--- src/rtl/mano_ctrl_pkg.sv ---
// Shared constants and helpers for the Mano basic-computer timing/control unit.
package mano_ctrl_pkg;

  // Sequence counter width: T0..T7
  localparam int SC_W = 3;

  // Opcode field ir[14:12]
  localparam logic [2:0] OP_AND  = 3'd0;
  localparam logic [2:0] OP_ADD  = 3'd1;
  localparam logic [2:0] OP_LDA  = 3'd2;
  localparam logic [2:0] OP_STA  = 3'd3;
  localparam logic [2:0] OP_BUN  = 3'd4;
  localparam logic [2:0] OP_BSA  = 3'd5;
  localparam logic [2:0] OP_ISZ  = 3'd6;
  localparam logic [2:0] OP_RRIO = 3'd7;

  // AC operation select handed to the datapath
  typedef enum logic [1:0] {
    AC_NONE = 2'b00,
    AC_AND  = 2'b01,
    AC_ADD  = 2'b10,
    AC_LDA  = 2'b11
  } ac_op_e;

  // 3->8 one-hot decode, shared by the timing decode and the opcode decode
  function automatic logic [7:0] onehot3(input logic [2:0] v);
    onehot3 = 8'b0000_0001 << v;
  endfunction

endpackage

--- src/rtl/mano_seq_counter.sv ---
// Sequence counter SC with increment / clear / hold and gated one-hot timing output.
module mano_seq_counter
  import mano_ctrl_pkg::*;
(
  input  logic            clk,
  input  logic            rst_n,
  input  logic            en,       // S flip-flop: count only while running
  input  logic            clr,      // end of instruction (or illegal T7)
  output logic [SC_W-1:0] sc,
  output logic [SC_W-1:0] sc_next,
  output logic [7:0]      t
);

  logic [SC_W-1:0] sc_q;
  logic [SC_W-1:0] sc_d;
  logic [7:0]      dec;

  // Next count: forced to 0 when stopped or at end of instruction
  always_comb begin
    sc_d = sc_q + 3'd1;
    if (!en || clr) begin
      sc_d = '0;
    end
  end

  // SC register
  always_ff @(posedge clk or negedge rst_n) begin
    if (!rst_n) begin
      sc_q <= '0;
    end else begin
      sc_q <= sc_d;
    end
  end

  assign dec     = onehot3(sc_q);
  assign sc      = sc_q;
  assign sc_next = sc_d;

  // Timing lines are all low while the computer is stopped
  for (genvar gi = 0; gi < 8; gi++) begin : g_tgate
    assign t[gi] = en & dec[gi];
  end

endmodule

--- src/rtl/mano_timing_ctrl.sv ---
// Timing/control unit: run flag, opcode/I latches, and per-cycle register strobes.
module mano_timing_ctrl
  import mano_ctrl_pkg::*;
#(
  parameter int START_RUNNING   = 0,
  parameter int CLR_PC_ON_START = 1
) (
  input  logic        clk,
  input  logic        rst_n,
  input  logic        start,
  input  logic [15:0] ir,
  input  logic        dr_zero,
  output logic [7:0]  t,
  output logic [7:0]  d,
  output logic        i_bit,
  output logic        running,
  output logic        pc_ld,
  output logic        pc_inc,
  output logic        pc_clr,
  output logic        ar_ld_pc,
  output logic        ar_ld_ir,
  output logic        ar_ld_mem,
  output logic        ar_inc,
  output logic        ir_ld,
  output logic        mem_rd,
  output logic        mem_wr,
  output logic        dr_ld,
  output logic        dr_inc,
  output logic [1:0]  ac_op,
  output logic        rr_exec,
  output logic        io_exec,
  output logic        sc_err
);

  logic            s_q, s_d;
  logic [7:0]      d_q, d_d;
  logic            i_q, i_d;
  logic            sc_err_q, sc_err_d;
  logic            sc_clr;
  logic            hlt;
  logic [SC_W-1:0] sc;
  logic [SC_W-1:0] sc_next;
  logic            mem_ref_rd;
  logic            unused_ir;

  // Only the opcode, I bit and HLT bit are inspected here
  assign unused_ir = ^{ir[11:1], sc};

  mano_seq_counter u_sc (
    .clk     (clk),
    .rst_n   (rst_n),
    .en      (s_q),
    .clr     (sc_clr),
    .sc      (sc),
    .sc_next (sc_next),
    .t       (t)
  );

  // HLT is a register-reference instruction with ir[0] set
  assign hlt = t[3] & d_q[OP_RRIO] & ~i_q & ir[0];

  // End-of-instruction detect; T7 is illegal and always wraps back to T0
  always_comb begin
    sc_clr = t[7]
           | (t[3] & d_q[OP_RRIO])
           | (t[4] & (d_q[OP_STA] | d_q[OP_BUN]))
           | (t[5] & (d_q[OP_AND] | d_q[OP_ADD] | d_q[OP_LDA] | d_q[OP_BSA]))
           | (t[6] & d_q[OP_ISZ]);
  end

  // Next-state for run flag, opcode/I latches and sticky error
  always_comb begin
    s_d = s_q;
    if (!s_q && start) begin
      s_d = 1'b1;
    end else if (hlt) begin
      s_d = 1'b0;
    end
    d_d = d_q;
    i_d = i_q;
    if (t[2]) begin
      d_d = onehot3(ir[14:12]);
      i_d = ir[15];
    end
    sc_err_d = sc_err_q | (sc_next == 3'd7);
  end

  // Control state registers
  always_ff @(posedge clk or negedge rst_n) begin
    if (!rst_n) begin
      s_q      <= (START_RUNNING != 0);
      d_q      <= 8'h00;
      i_q      <= 1'b0;
      sc_err_q <= 1'b0;
    end else begin
      s_q      <= s_d;
      d_q      <= d_d;
      i_q      <= i_d;
      sc_err_q <= sc_err_d;
    end
  end

  // Memory read + DR load at T4 for the operand-fetching instructions
  assign mem_ref_rd = t[4] & (d_q[OP_AND] | d_q[OP_ADD] | d_q[OP_LDA] | d_q[OP_ISZ]);

  // Strobe decode; t is zero while stopped, so every strobe except pc_clr is too
  always_comb begin
    ar_ld_pc  = t[0];
    ir_ld     = t[1];
    ar_ld_ir  = t[2];
    rr_exec   = t[3] & d_q[OP_RRIO] & ~i_q;
    io_exec   = t[3] & d_q[OP_RRIO] & i_q;
    ar_ld_mem = t[3] & ~d_q[OP_RRIO] & i_q;
    mem_rd    = t[1] | ar_ld_mem | mem_ref_rd;
    dr_ld     = mem_ref_rd;
    dr_inc    = t[5] & d_q[OP_ISZ];
    ar_inc    = t[4] & d_q[OP_BSA];
    mem_wr    = (t[4] & (d_q[OP_STA] | d_q[OP_BSA])) | (t[6] & d_q[OP_ISZ]);
    pc_ld     = (t[4] & d_q[OP_BUN]) | (t[5] & d_q[OP_BSA]);
    pc_inc    = t[1] | (t[6] & d_q[OP_ISZ] & dr_zero);
    pc_clr    = (CLR_PC_ON_START != 0) & ~s_q & start;
    ac_op     = AC_NONE;
    if (t[5]) begin
      if (d_q[OP_AND]) ac_op = AC_AND;
      if (d_q[OP_ADD]) ac_op = AC_ADD;
      if (d_q[OP_LDA]) ac_op = AC_LDA;
    end
  end

  assign d       = d_q;
  assign i_bit   = i_q;
  assign running = s_q;
  assign sc_err  = sc_err_q;

endmodule

--- config.mk ---
export PLATFORM = ihp-sg13g2
export DESIGN_NAME = mano_timing_ctrl
export DESIGN_NICKNAME = d
export VERILOG_FILES = /design/src/rtl/mano_ctrl_pkg.sv /design/src/rtl/mano_seq_counter.sv /design/src/rtl/mano_timing_ctrl.sv
export SDC_FILE = /design/constraint.sdc
export NUM_CORES = 1
export LEC_CHECK = 0
export BUFFER_PORTS_ARGS = -buffer_cell sg13g2_buf_2
export CAP_MARGIN = 20
export CORE_AREA = 22 22 85 88
export DETAILED_ROUTE_END_ITERATION = 12
export DIE_AREA = 0 0 107 110
export PLACE_DENSITY_LB_ADDON = 0.2
export REMOVE_ABC_BUFFERS = 1
export SYNTH_ARGS = -nofsm -noshare
export SYNTH_HDL_FRONTEND = slang
export SYNTH_HIERARCHICAL = 1
export SYNTH_SLANG_ARGS = --single-unit
--- constraint.sdc ---
create_clock -name clk -period 3.25 [get_ports clk]
set_clock_uncertainty 0.1 [all_clocks]
set_input_delay 0.4875 -clock clk [delete_from_list [all_inputs] [get_ports clk]]
set_output_delay 0.4875 -clock clk [all_outputs]
set_load 0.02 [all_outputs]
# Yosys cells after proc, flatten, opt, wreduce, memory -nomap -nowiden
# Index checks and enable logic that the tools add are counted.
[word_totals] ff_bits=14 inputBits=20 wordCells=64
[op_classes] shift=2 n_eq_ne=1 reduce_logical=4 n_addsub=1 n_bitwise=44 muxes=7
[op_table] op="$and A1 B1 Y1" n=25
[op_table] op="$or A1 B1 Y1" n=16
[op_table] op="$shl A1 B3 Y8 const A" n=2
[op_table] op="$mux W2" n=3
[op_table] op="$add A3 B1 Y3 const B" n=1
[op_table] op="$eq A3 B3 Y1 const B" n=1
[op_table] op="$mux W1" n=3
[op_table] op="$mux W3" n=1
[op_table] op="$not A1 Y1" n=3
[op_table] op="$reduce_bool A2 Y1" n=1
[op_table] op="$logic_and A1 B1 Y1" n=1
[op_table] op="$logic_not A1 Y1" n=1
[op_table] op="$logic_or A1 B1 Y1" n=1

# Logic depth before layout (Yosys ltp)
# Gate-level depths: netlist of run 1.
[depth] depth_word=11 mapped_depth=8 ltp_nobuf=8

# Hierarchy
# The synthesis of run 1 kept the hierarchy.
[by_module_without_submodules] module="mano_timing_ctrl" instances=1 area_each_um2=1088.6 cells_each=69 seq_area_each_um2=538.9
[by_module_without_submodules] module="mano_seq_counter" instances=1 area_each_um2=301.2 cells_each=21 seq_area_each_um2=147.0

# Least setup slack after synthesis of run 1
# No wires, ideal clock.
[synth_timing] kind="reg2out" startpoint="reg s_q, in the netlist running" endpoint="out mem_rd" arrival_time_ns=1.134 required_time_ns=2.662 path_stages_with_launch=6 path_slack_ns=1.528 cell_sequence="dfrbpq_1 > nand2_1 > nor3_1 > inv_1 > a21oi_2 > or3_1"
[synth_via] elab_cells_between_ends=8 classes_between="8 x bitwise"
[synth_rtl] element="start, declared" line="mano_timing_ctrl.sv:35" text="logic s_q, s_d;"
[synth_rtl] element="start signal, assigned" line="mano_timing_ctrl.sv:91" text="s_q <= (START_RUNNING != 0);"
[synth_rtl] element="$and A1 B1 Y1" line="mano_seq_counter.sv:41" text="assign t[gi] = en & dec[gi];"
[synth_rtl] element="net t[4]" line="mano_timing_ctrl.sv:13" text="output logic [7:0] t,"
[synth_rtl] element="$and A1 B1 Y1" line="mano_timing_ctrl.sv:104" text="assign mem_ref_rd = t[4] & (d_q[OP_AND] | d_q[OP_ADD] | d_q[OP_LDA] | d_q[OP_ISZ]);"
[synth_rtl] element="net dr_ld" line="mano_timing_ctrl.sv:27" text="output logic dr_ld,"
[synth_rtl] element="$or A1 B1 Y1" line="mano_timing_ctrl.sv:114" text="mem_rd = t[1] | ar_ld_mem | mem_ref_rd;"
[synth_rtl] element="end, declared" line="mano_timing_ctrl.sv:25" text="output logic mem_rd,"
# The timed path passes the listed nets, and every way through them passes these cells.

# Worst setup path after layout of run 1
[layout_timing] startpoint="reg s_q, in the netlist running" endpoint="out mem_rd"
[layout_via] elab_chain_cells=5 elab_cells_between_ends=8 classes_between="8 x bitwise"
[layout_rtl] element="$and A1 B1 Y1" line="mano_seq_counter.sv:41"
[layout_rtl] element="$and A1 B1 Y1 (2 in a row)" line="mano_timing_ctrl.sv:113" text="ar_ld_mem = t[3] & ~d_q[OP_RRIO] & i_q;"
[layout_rtl] element="$or A1 B1 Y1" line="mano_timing_ctrl.sv:114"
[layout_rtl] element="$or A1 B1 Y1 (*)" line="mano_timing_ctrl.sv:114"
# Mark *: on every way between the ends. The rest lies on a longest branch, timed or not.

==> key figures, run 1 <==
Drt
  • Routed WL: ~3.5 mm
  • Via count: 729
  • ANT nets after route: 0
  • DRT Pass-1 Iters: 4
  • Initial DRC count: 40
  • Drt wl/cell: 26.16 µm
  • DR DRC count: 0
  • Vias per Instance: ~5.4

Timing
  • Fmax: 0.5527 GHz
  • Final hold violations: 0
  • Final Cycle Share: a little under three fifths
  • RSZ-0062 raised after global routing: no
  • Max-slew headroom: between 80% and 90%
  • Max Slew Vio Count: 0
  • Tmin final: between 1500 and 2000 ps
  • Slew at the pin closest to its max-slew limit: around 300 ps
  • Pins over their fanout limit: 0
  • Final setup viols: 0
  • Post-route setup TNS: 0 ps

Yosys
  • Yosys Warn Count: 4
  • Post-synth top area share: between 40% and 50%
  • Synth Instances: 90
  • Post-Syn Area: 1390 µm²
  • Synthesized flop and latch total: 14
  • Seq/Total Area, Yosys: approximately 50%
  • Ranking of synthesized cells by area: dfrbpq_1 (49%), mux2_1 (5.2%), nand2b_1 (5.2%), nor2_1 (5.2%), inv_1 (4.3%)
  • Netlist cell types: 22
  • Area leader, netlist: dfrbpq_1
  • Synthesized area per cell: ~15 µm²

CTS
  • CTS Buf Count: 3
  • Postcts setup bufs: 0
  • CTS Hold Bufs: 0
  • Sink count of the clock tree: 14
  • Post-cts sizing count: 0
  • Clk buf depth: 2
  • # H-tree levels: 1
  • Root Driver: buf_2
  • Clock-pin slew on the worst setup and hold paths: around 80 ps
  • CTS tree: done
  • Clock latency on the worst-skew pair: roughly 170 ps

Layout
  • Reg area: 685.8 µm²
  • Multi-input gate area: around 610 µm²
  • Design area: between 1500 and 2000 µm²
  • Share of cells above drive strength 1: a little over a third
  • Nets: 157
  • Commonest non-fill, non-tap cell in the layout: buf_2
  • Ant diodes: 0
  • Area Overhead vs Synth: 29.37%
  • Final-layout fill cell count: 264
  • Most frequent cells in the layout: buf_2 (46), dfrbpq_1 (14), inv_1 (11)

Global routing
  • Vias in the first global route: roughly 760
  • GRT Total Usage: around 4.2%
  • First-pass GRT wire length: roughly 5.3 mm
  • Initial antenna violation count: 0
  • Pin count of the biggest net entering global routing: 9
  • Grt total ovfl: 0

Critical path
  • Crit. End Element: output port
  • R2R Path End: d[2]$_DFFE_PN0P_
  • R2R Setup Slk: around 1800 ps
  • WP data arrival: approximately 1200 ps
  • Critical Path Sink: mem_rd
  • Critical path class: register to output port
  • Worst Reg2Reg Path Length in Cells: 6
  • FF-to-FF Start: running$_DFFE_PN0P_
  • CP Max Fanout: 7
  • Critical Path Start Type: register
  • Crit path from: running$_DFFE_PN0P_
  • Critical Path RT: about 2700 ps

Placement
  • IO buf count: 43
  • HPWL Detailed: roughly 3.1 mm
  • Placed Area: 1771 µm²
  • Routability cong.: 0.5089

Floorplan
  • Num rows: 17
  • Die width: roughly 110 µm
  • Initial Utilization: 34.40%
  • Full die area: around 12000 µm²
  • Core area: between 4000 and 5000 µm²
  • Die H: 110 µm
  • Tap Count: 0
  • Ports: 55

Run
  • # Max-Cap Violations: 0

Power
  • VDD IR max: between 1.5 and 2 mV
  • P_sw: 297.3 µW
  • Leakage: 0.1466 µW
  • Sequential power share: between 40 and 50%
  • Net Sw Frac: between 30% and 40%
  • Clock share of power: about 6.4%
  • Comb power frac: between 40 and 50%
  • Power per standard cell area: around 440 nW/µm²
  • P_int: ~500 µW

Run status
  • Status: finished clean

Worst hold path
  • HP Class: register to register
-- power groups by stage --
stage / clock, µW / combinational, µW / sequential [µW]
finish: 51.3 / 369 / 377
global route: 58.0 / 405 / 385
floorplan: 0 / 197 / 403
global placement: 0 / 371 / 382
CTS: 53.4 / 378 / 378
detailed placement: 0 / 376 / 383
-- sequential cells by signal, summed over array words and instances (netlist names) --
signal,cells
sc_err,1
u_sc/sc,3
d,8
i_bit,1
running,1
-- cell usage after synthesis --
cell / count
o21ai_1: 6
nor2_1: 10
and3_1: 2
nand2_1: 1
a22oi_1: 2
nand2b_1: 8
and2_1: 3
nor2b_1: 2
buf_2: 1
or3_1: 1
buf_1: 3
nand2_2: 1
xor2_1: 1
nor3_2: 1
inv_1: 11
dfrbpq_1: 14
a21oi_1: 4
mux2_1: 4
a21oi_2: 1
nor3_1: 6
nand4_1: 5
nand3_1: 3
-- cell type report --
cell class,instances,share of cell area [%]
Clock buffer,3,1.514
Inverter,11,3.330
Multi-Input combinational cell,61,34.11
Sequential cell,14,38.14
Timing Repair Buffer,46,22.91
-- worst max-delay path, cell delays in order, from the launching register on --
cell	delay, ps
dfrbpq_1	260
nand2_1	130
nor3_1	270
inv_1	90
a21oi_2	90
or3_1	100
buf_2	100
-- stage by stage --
step	instances	hold slack [ps]	util [%]	setup slack, ps	power (µW)
5_1_grt	135	210.5	44.50	1267	848.5
6_report	135	190.7	44.50	1441	797.8
3_5_place_dp	132	177.3	43.83	1635	759.1
3_3_place_gp	132	174.4	43.83	1662	752.4
4_1_cts	135	197.9	44.50	1404	808.6
2_1_floorplan	86	204.7	-	1528	600.4
-- routing by layer --
layer   wire length (µm)  GRT usage [%]
Metal5                 0              0
Metal3              1645          6.911
Metal2              1853          10.42
Metal4                32              0
-- worst min path at each step --
stage | slack [ps] | depth (start not counted) | from | to
3_5_place_dp | 180 | 1 | sc_err$_DFF_PN0_ | sc_err$_DFF_PN0_
2_1_floorplan | 200 | 1 | u_sc/sc[0]$_DFF_PN0_ | u_sc/sc[0]$_DFF_PN0_
6_report | 190 | 1 | sc_err$_DFF_PN0_ | sc_err$_DFF_PN0_
5_1_grt | 210 | 1 | sc_err$_DFF_PN0_ | sc_err$_DFF_PN0_
3_3_place_gp | 170 | 1 | sc_err$_DFF_PN0_ | sc_err$_DFF_PN0_
4_1_cts | 200 | 1 | sc_err$_DFF_PN0_ | sc_err$_DFF_PN0_
-- cell families after synthesis --
logic type / after synthesis / share of synthesized area [%]
AND/OR/NAND/NOR: 43 / 28.72
buffers and inverters: 15 / 6.528
flip-flops: 14 / 49.35
AO/OA/AOI/OAI: 13 / 9.133
multiplexers: 4 / 5.222
XOR/XNOR: 1 / 1.044
(Power assumes the default switching activity.)
==> inputs of run 2 (changes only) <==
Clock period 3.25 ns to 1.8 ns, I/O delays scaled along.
==> run 2 against run 1 <==
Wire length is 2.9% higher. Core utilization is 0.18 points higher. Total power is 81% higher. Cell count is 0.74% higher. Clock power is 82% higher. Worst setup slack worse by 1200 ps. Final area is 0.40% higher. Non-clock buffer count is 1 higher. Clock-buffer cell count stayed put. Sequential power is 81% higher. Via count is 0.82% lower. Worst hold slack worse by 18 ps. Highest routed layer unchanged.
==> key figures, run 2 (synthesis gave the netlist of run 1 again) <==
Floorplan
  • Die width: 107 µm (unchanged)
  • Initial Utilization: 34.40% (unchanged)
  • Die H: 110 µm (unchanged)
  • Num rows: 17 (unchanged)
  • Tap Count: 0 (unchanged)
  • Full die area: 11770 µm² (unchanged)
  • Core area: 4041 µm² (unchanged)
  • Ports: 55 (unchanged)

Timing
  • Tmin final: around 1600 ps
  • Max Slew Vio Count: 0 (unchanged)
  • Final worst slack: 192.9 ps (-1248 ps)
  • Max-slew headroom: 87.49% (-0.77 points)
  • Fmax: just over 0.6 GHz
  • Hold_ws: 172.3 ps (-18.37 ps)
  • Final setup viols: 0 (unchanged)
  • Post-route setup TNS: 0 ps (unchanged)
  • RSZ-0062 raised after global routing: no
  • Slew at the pin closest to its max-slew limit: 313.8 ps (+19.28 ps)
  • Final hold violations: 0 (unchanged)
  • Pins over their fanout limit: 0 (unchanged)
  • Final Cycle Share: 89.29%

CTS
  • # H-tree levels: 1 (unchanged)
  • Root Driver: buf_2
  • CTS Buf Count: 3 (unchanged)
  • Sink count of the clock tree: 14 (unchanged)
  • Post-cts sizing count: 0 (unchanged)
  • CTS Hold Bufs: 0 (unchanged)
  • Postcts setup bufs: 0 (unchanged)
  • Clock latency on the worst-skew pair: 180 ps (about the same)
  • CTS tree: done
  • Clk buf depth: 2 (unchanged)
  • Clock-pin slew on the worst setup and hold paths: 80 ps (about the same)

Power
  • VDD IR max: 6.161 mV (+300%)
  • Leakage: 0.1471 µW (+0.35%)
  • Power per standard cell area: 801.3 nW/µm² (+81%)

Placement
  • Pre-CTS setup slack: 399.3 ps (-1236 ps)
  • HPWL Detailed: 3.160 mm (+3.4%)
  • Routability cong.: 0.5099 (+0.20%)
  • IO buf count: 43 (unchanged)

Worst hold path
  • HP Class: input port to register

Critical path
  • Critical Path RT: 1430 ps (-1230 ps)
  • Crit. End Element: output port
  • Critical Path Start Type: register
  • CP Max Fanout: 7 (unchanged)
  • Critical path class: register to output port
  • WP data arrival: 1240 ps (+20 ps)

Layout
  • Max reg flops: 8 (unchanged)
  • Ant diodes: 0 (unchanged)
  • Util after Layout: 44.68% (+0.18 points)
  • Share of cells above drive strength 1: 36.03% (-0.27 points)
  • Area Overhead vs Synth: 29.90%
  • Commonest non-fill, non-tap cell in the layout: buf_2
  • Most frequent cells in the layout: buf_2 (46), dfrbpq_1 (14), inv_1 (11)
  • Nets: 158 (+0.64%)

Run status
  • Status: finished clean

Drt
  • DR DRC count: 0 (unchanged)
  • Initial DRC count: 47 (+18%)
  • Via count: 723 (-0.82%)
  • Routed WL: 3.633 mm (+2.9%)
  • Vias per Instance: 5.316 (-1.6%)
  • ANT nets after route: 0 (unchanged)
  • Drt wl/cell: 26.71 µm (+2.1%)
  • DRT Pass-1 Iters: 4 (unchanged)

Global routing
  • First-pass GRT wire length: 5.616 mm (+6.0%)
  • GRT Total Usage: 4.502% (+0.26 points)
  • Pin count of the biggest net entering global routing: 9 (unchanged)
  • Initial antenna violation count: 0 (unchanged)
  • Grt total ovfl: 0 (unchanged)
  • Vias in the first global route: 785 (+2.7%)

Run
  • # Max-Cap Violations: 0 (unchanged)
run 2: worst max-delay path, cell delays in order, from the launching register on:
cell      delay [ps]
dfrbpq_1         260
nand2_1          120
nor3_1           280
inv_1             90
a21oi_2           90
or3_1            110
buf_2            100
run 2: report_power, final:
| group | switching, µW | internal, µW |
|---|---|---|
| Sequential | 82.8 | 598 |
| Combinational | 398 | 274 |
| Clock | 59.5 | 33.6 |
run 2: path summary, 6_finish.rpt:
path / startpoint / endpoint / slack, ps / cells past startpoint
min in group asynchronous: rst_n / d[3]$_DFFE_PN0P_ / 240 / 1
max in group asynchronous: rst_n / u_sc/sc[2]$_DFF_PN0_ / 1090 / 2
hold / removal: start / running$_DFFE_PN0P_ / 170 / 3
setup reg to reg: running$_DFFE_PN0P_ / sc_err$_DFF_PN0_ / 400 / 8
hold reg to reg: sc_err$_DFF_PN0_ / sc_err$_DFF_PN0_ / 190 / 1
setup / recovery: running$_DFFE_PN0P_ / mem_rd / 190 / 6
run 2: area by class of cell:
class,count,area [µm²]
fill,261,2235
timing repair buffer,47,419.1
inverter,11,59.88
multi-input combinational,61,613.3
sequential,14,685.8
clock buffer,3,27.22
run 2: layer usage:
metal / wire length [µm] / global-route usage, % / up-vias / share of wire [%]
Metal3: 1600 / 6.879 / 6 / 44
Metal2: 2007 / 11.64 / 310 / 55
Metal1: - / - / 407 / -
Metal5: 0 / 0 / - / 0
Metal4: 25 / 0 / 0 / 0.69
run 2: per-stage QoR:
step | instances | total power [µW] | instance area [µm²]
finish | 136 | 1447 | 1805
global route | 136 | 1547 | 1805
CTS | 136 | 1469 | 1805
detailed placement | 133 | 1379 | 1778
global placement | 133 | 1360 | 1778
floorplan | 86 | 1084 | 1359
==> inputs of run 3 (changes only) <==
Clock period 1.8 ns to 1.42 ns, I/O delays scaled along.
==> run 3 against run 2 <==
Worst hold slack worse by 51 ps. Worst setup slack got worse by 87 ps. Sequential cell count is the same. Clock power increased by 27%. Critical endpoint unchanged. Largest cell class unchanged. Highest routed layer unchanged.
==> key figures, run 3 (synthesis gave the netlist of run 1 again) <==
Layout
  • Commonest non-fill, non-tap cell in the layout: buf_2
  • Max reg flops: 8 (unchanged)
  • Final-layout fill cell count: 274 (+5.0%)
  • Most frequent cells in the layout: buf_2 (47), inv_1 (11), dfrbpq_1 (11)
  • Share of cells above drive strength 1: 42.45% (+6.4 points)
  • Nets: 161 (+1.9%)
  • Ant diodes: 0 (unchanged)
  • Non-filler cells, final: 139 (+2.2%)
  • Area Overhead vs Synth: 34.20%

Global routing
  • GRT Total Usage: 4.160% (-0.34 points)
  • Vias in the first global route: 795 (+1.3%)
  • Pin count of the biggest net entering global routing: 9 (unchanged)
  • Initial antenna violation count: 0 (unchanged)
  • Grt total ovfl: 0 (unchanged)
  • First-pass GRT wire length: 5.176 mm (-7.8%)

Critical path
  • Crit path from: u_sc/sc[2]$_DFF_PN0_
  • Worst Path Buf+Inv: 1 (-1)
  • Max stage delay on crit path: 220 ps (-60 ps)
  • WP depth: 5 (-1)
  • FF-to-FF Start: u_sc/sc[1]$_DFF_PN0_
  • WP data arrival: 1000 ps (-240 ps)
  • Critical Path Sink: mem_rd
  • R2R Setup Slk: 130 ps (-270 ps)
  • Worst path cell trace: nand2b_2 -> nor2_2 -> and3_1 -> or3_1 -> buf_2
  • R2R Path End: sc_err$_DFF_PN0_
  • Slowest CP cell: dfrbpq_2
  • CP Max Fanout: 5 (-2)
  • Critical path class: register to output port
  • Worst Reg2Reg Path Length in Cells: 8 (unchanged)
  • Critical Path Start Type: register
  • Critical Path RT: 1110 ps (-320 ps)
  • CP top delay family: simple AND/OR/NAND/NOR gates
  • Crit. End Element: output port

CTS
  • CTS Hold Bufs: 0 (unchanged)
  • Postcts setup bufs: 0 (unchanged)
  • Sink count of the clock tree: 14 (unchanged)
  • CTS tree: done
  • CTS Buf Count: 3 (unchanged)
  • Clock-pin slew on the worst setup and hold paths: 80 ps (about the same)
  • Root Driver: buf_2
  • # H-tree levels: 1 (unchanged)
  • Clock latency on the worst-skew pair: 180 ps (about the same)
  • Post-cts sizing count: 0 (unchanged)
  • Clk buf depth: 2 (unchanged)

Power
  • Power per standard cell area: 983.1 nW/µm² (+23%)
  • Leakage: 0.1403 µW (-4.6%)
  • VDD IR max: 9.569 mV (+55%)
  • Power Total: 1834 µW (+27%)

Timing
  • Final hold violations: 0 (unchanged)
  • Pins over their fanout limit: 0 (unchanged)
  • Max Slew Vio Count: 0 (unchanged)
  • Slew at the pin closest to its max-slew limit: 237.7 ps (-76.04 ps)
  • Fmax: about 0.76 GHz
  • Final setup viols: 0 (unchanged)
  • Tmin final: 1314 ps
  • Final worst slack: 106.3 ps (-86.54 ps)
  • Post-route setup TNS: 0 ps (unchanged)
  • Max-slew headroom: 90.52% (+3.0 points)
  • Final Cycle Share: approximately 93%
  • RSZ-0062 raised after global routing: no

Floorplan
  • Tap Count: 0 (unchanged)
  • Initial Utilization: 34.40% (unchanged)
  • Die H: 110 µm (unchanged)
  • Core area: 4041 µm² (unchanged)
  • Die width: 107 µm (unchanged)
  • Num rows: 17 (unchanged)
  • Ports: 55 (unchanged)
  • Full die area: 11770 µm² (unchanged)

Drt
  • DRT Pass-1 Iters: 4 (unchanged)
  • Drt wl/cell: 25.16 µm (-5.8%)
  • DR DRC count: 0 (unchanged)
  • ANT nets after route: 0 (unchanged)
  • Via count: 729 (+0.83%)
  • Routed WL: 3.497 mm (-3.7%)
  • Initial DRC count: 46 (-2.1%)
  • Vias per Instance: 5.245 (-1.3%)

Placement
  • Pre-CTS setup slack: 118.4 ps (-280.9 ps)
  • Inst Count DP: 136 (+2.3%)
  • Routability cong.: 0.5098 (about the same)
  • HPWL Detailed: 2.997 mm (-5.1%)
  • IO buf count: 43 (unchanged)

Worst hold path
  • Hold Path Stages: 2 (-1)
  • HP Class: input port to register

Run
  • # Max-Cap Violations: 0 (unchanged)

Run status
  • Status: finished clean
run 3: cell count changes in the layout (fill, tap and decap cells not counted), moves of 2 or more:
cell      delta
nor3_1       -2
nor2_2       +2
dfrbpq_1     -3
nor3_2       +2
nor2_1       -2
dfrbpq_2     +3
buf_1        +2
run 3: layer usage:
layer	GRT usage, %	vias up	wire, µm
Metal5	0	-	0
Metal4	0	0	8
Metal3	6.783	6	1616
Metal2	10.21	311	1872
Metal1	-	412	-
run 3: per-stage QoR:
step           util [%]  hold slack [ps]  area, µm²
2_1_floorplan         -            204.7       1359
3_3_place_gp      44.54            174.6       1800
3_5_place_dp      44.54            177.3       1800
4_1_cts           45.22            119.8       1827
5_1_grt           46.16            103.9       1865
6_report          46.16            121.1       1865
run 3: how the worst min path moves through the flow:
stage	slack, ps	end	start
2_1_floorplan	200	u_sc/sc[0]$_DFF_PN0_	u_sc/sc[0]$_DFF_PN0_
3_3_place_gp	170	sc_err$_DFF_PN0_	sc_err$_DFF_PN0_
3_5_place_dp	180	sc_err$_DFF_PN0_	sc_err$_DFF_PN0_
4_1_cts	120	i_bit$_DFFE_PN0P_	ir[15]
5_1_grt	100	i_bit$_DFFE_PN0P_	ir[15]
6_report	120	i_bit$_DFFE_PN0P_	ir[15]
run 3: cell type report:
type	count	area, µm²	share of cell area, %
sequential	14	691.3	37.06
multi-input combinational	61	644.1	34.53
timing repair buffer	50	442.7	23.74
inverter	11	59.88	3.210
clock buffer	3	27.22	1.459
run 3: where the power goes:
group	internal [µW]	switching, µW	total (µW)
sequential	756	106	862
combinational	356	498	854
clock	42.6	75.1	118
total	1150	679	1830
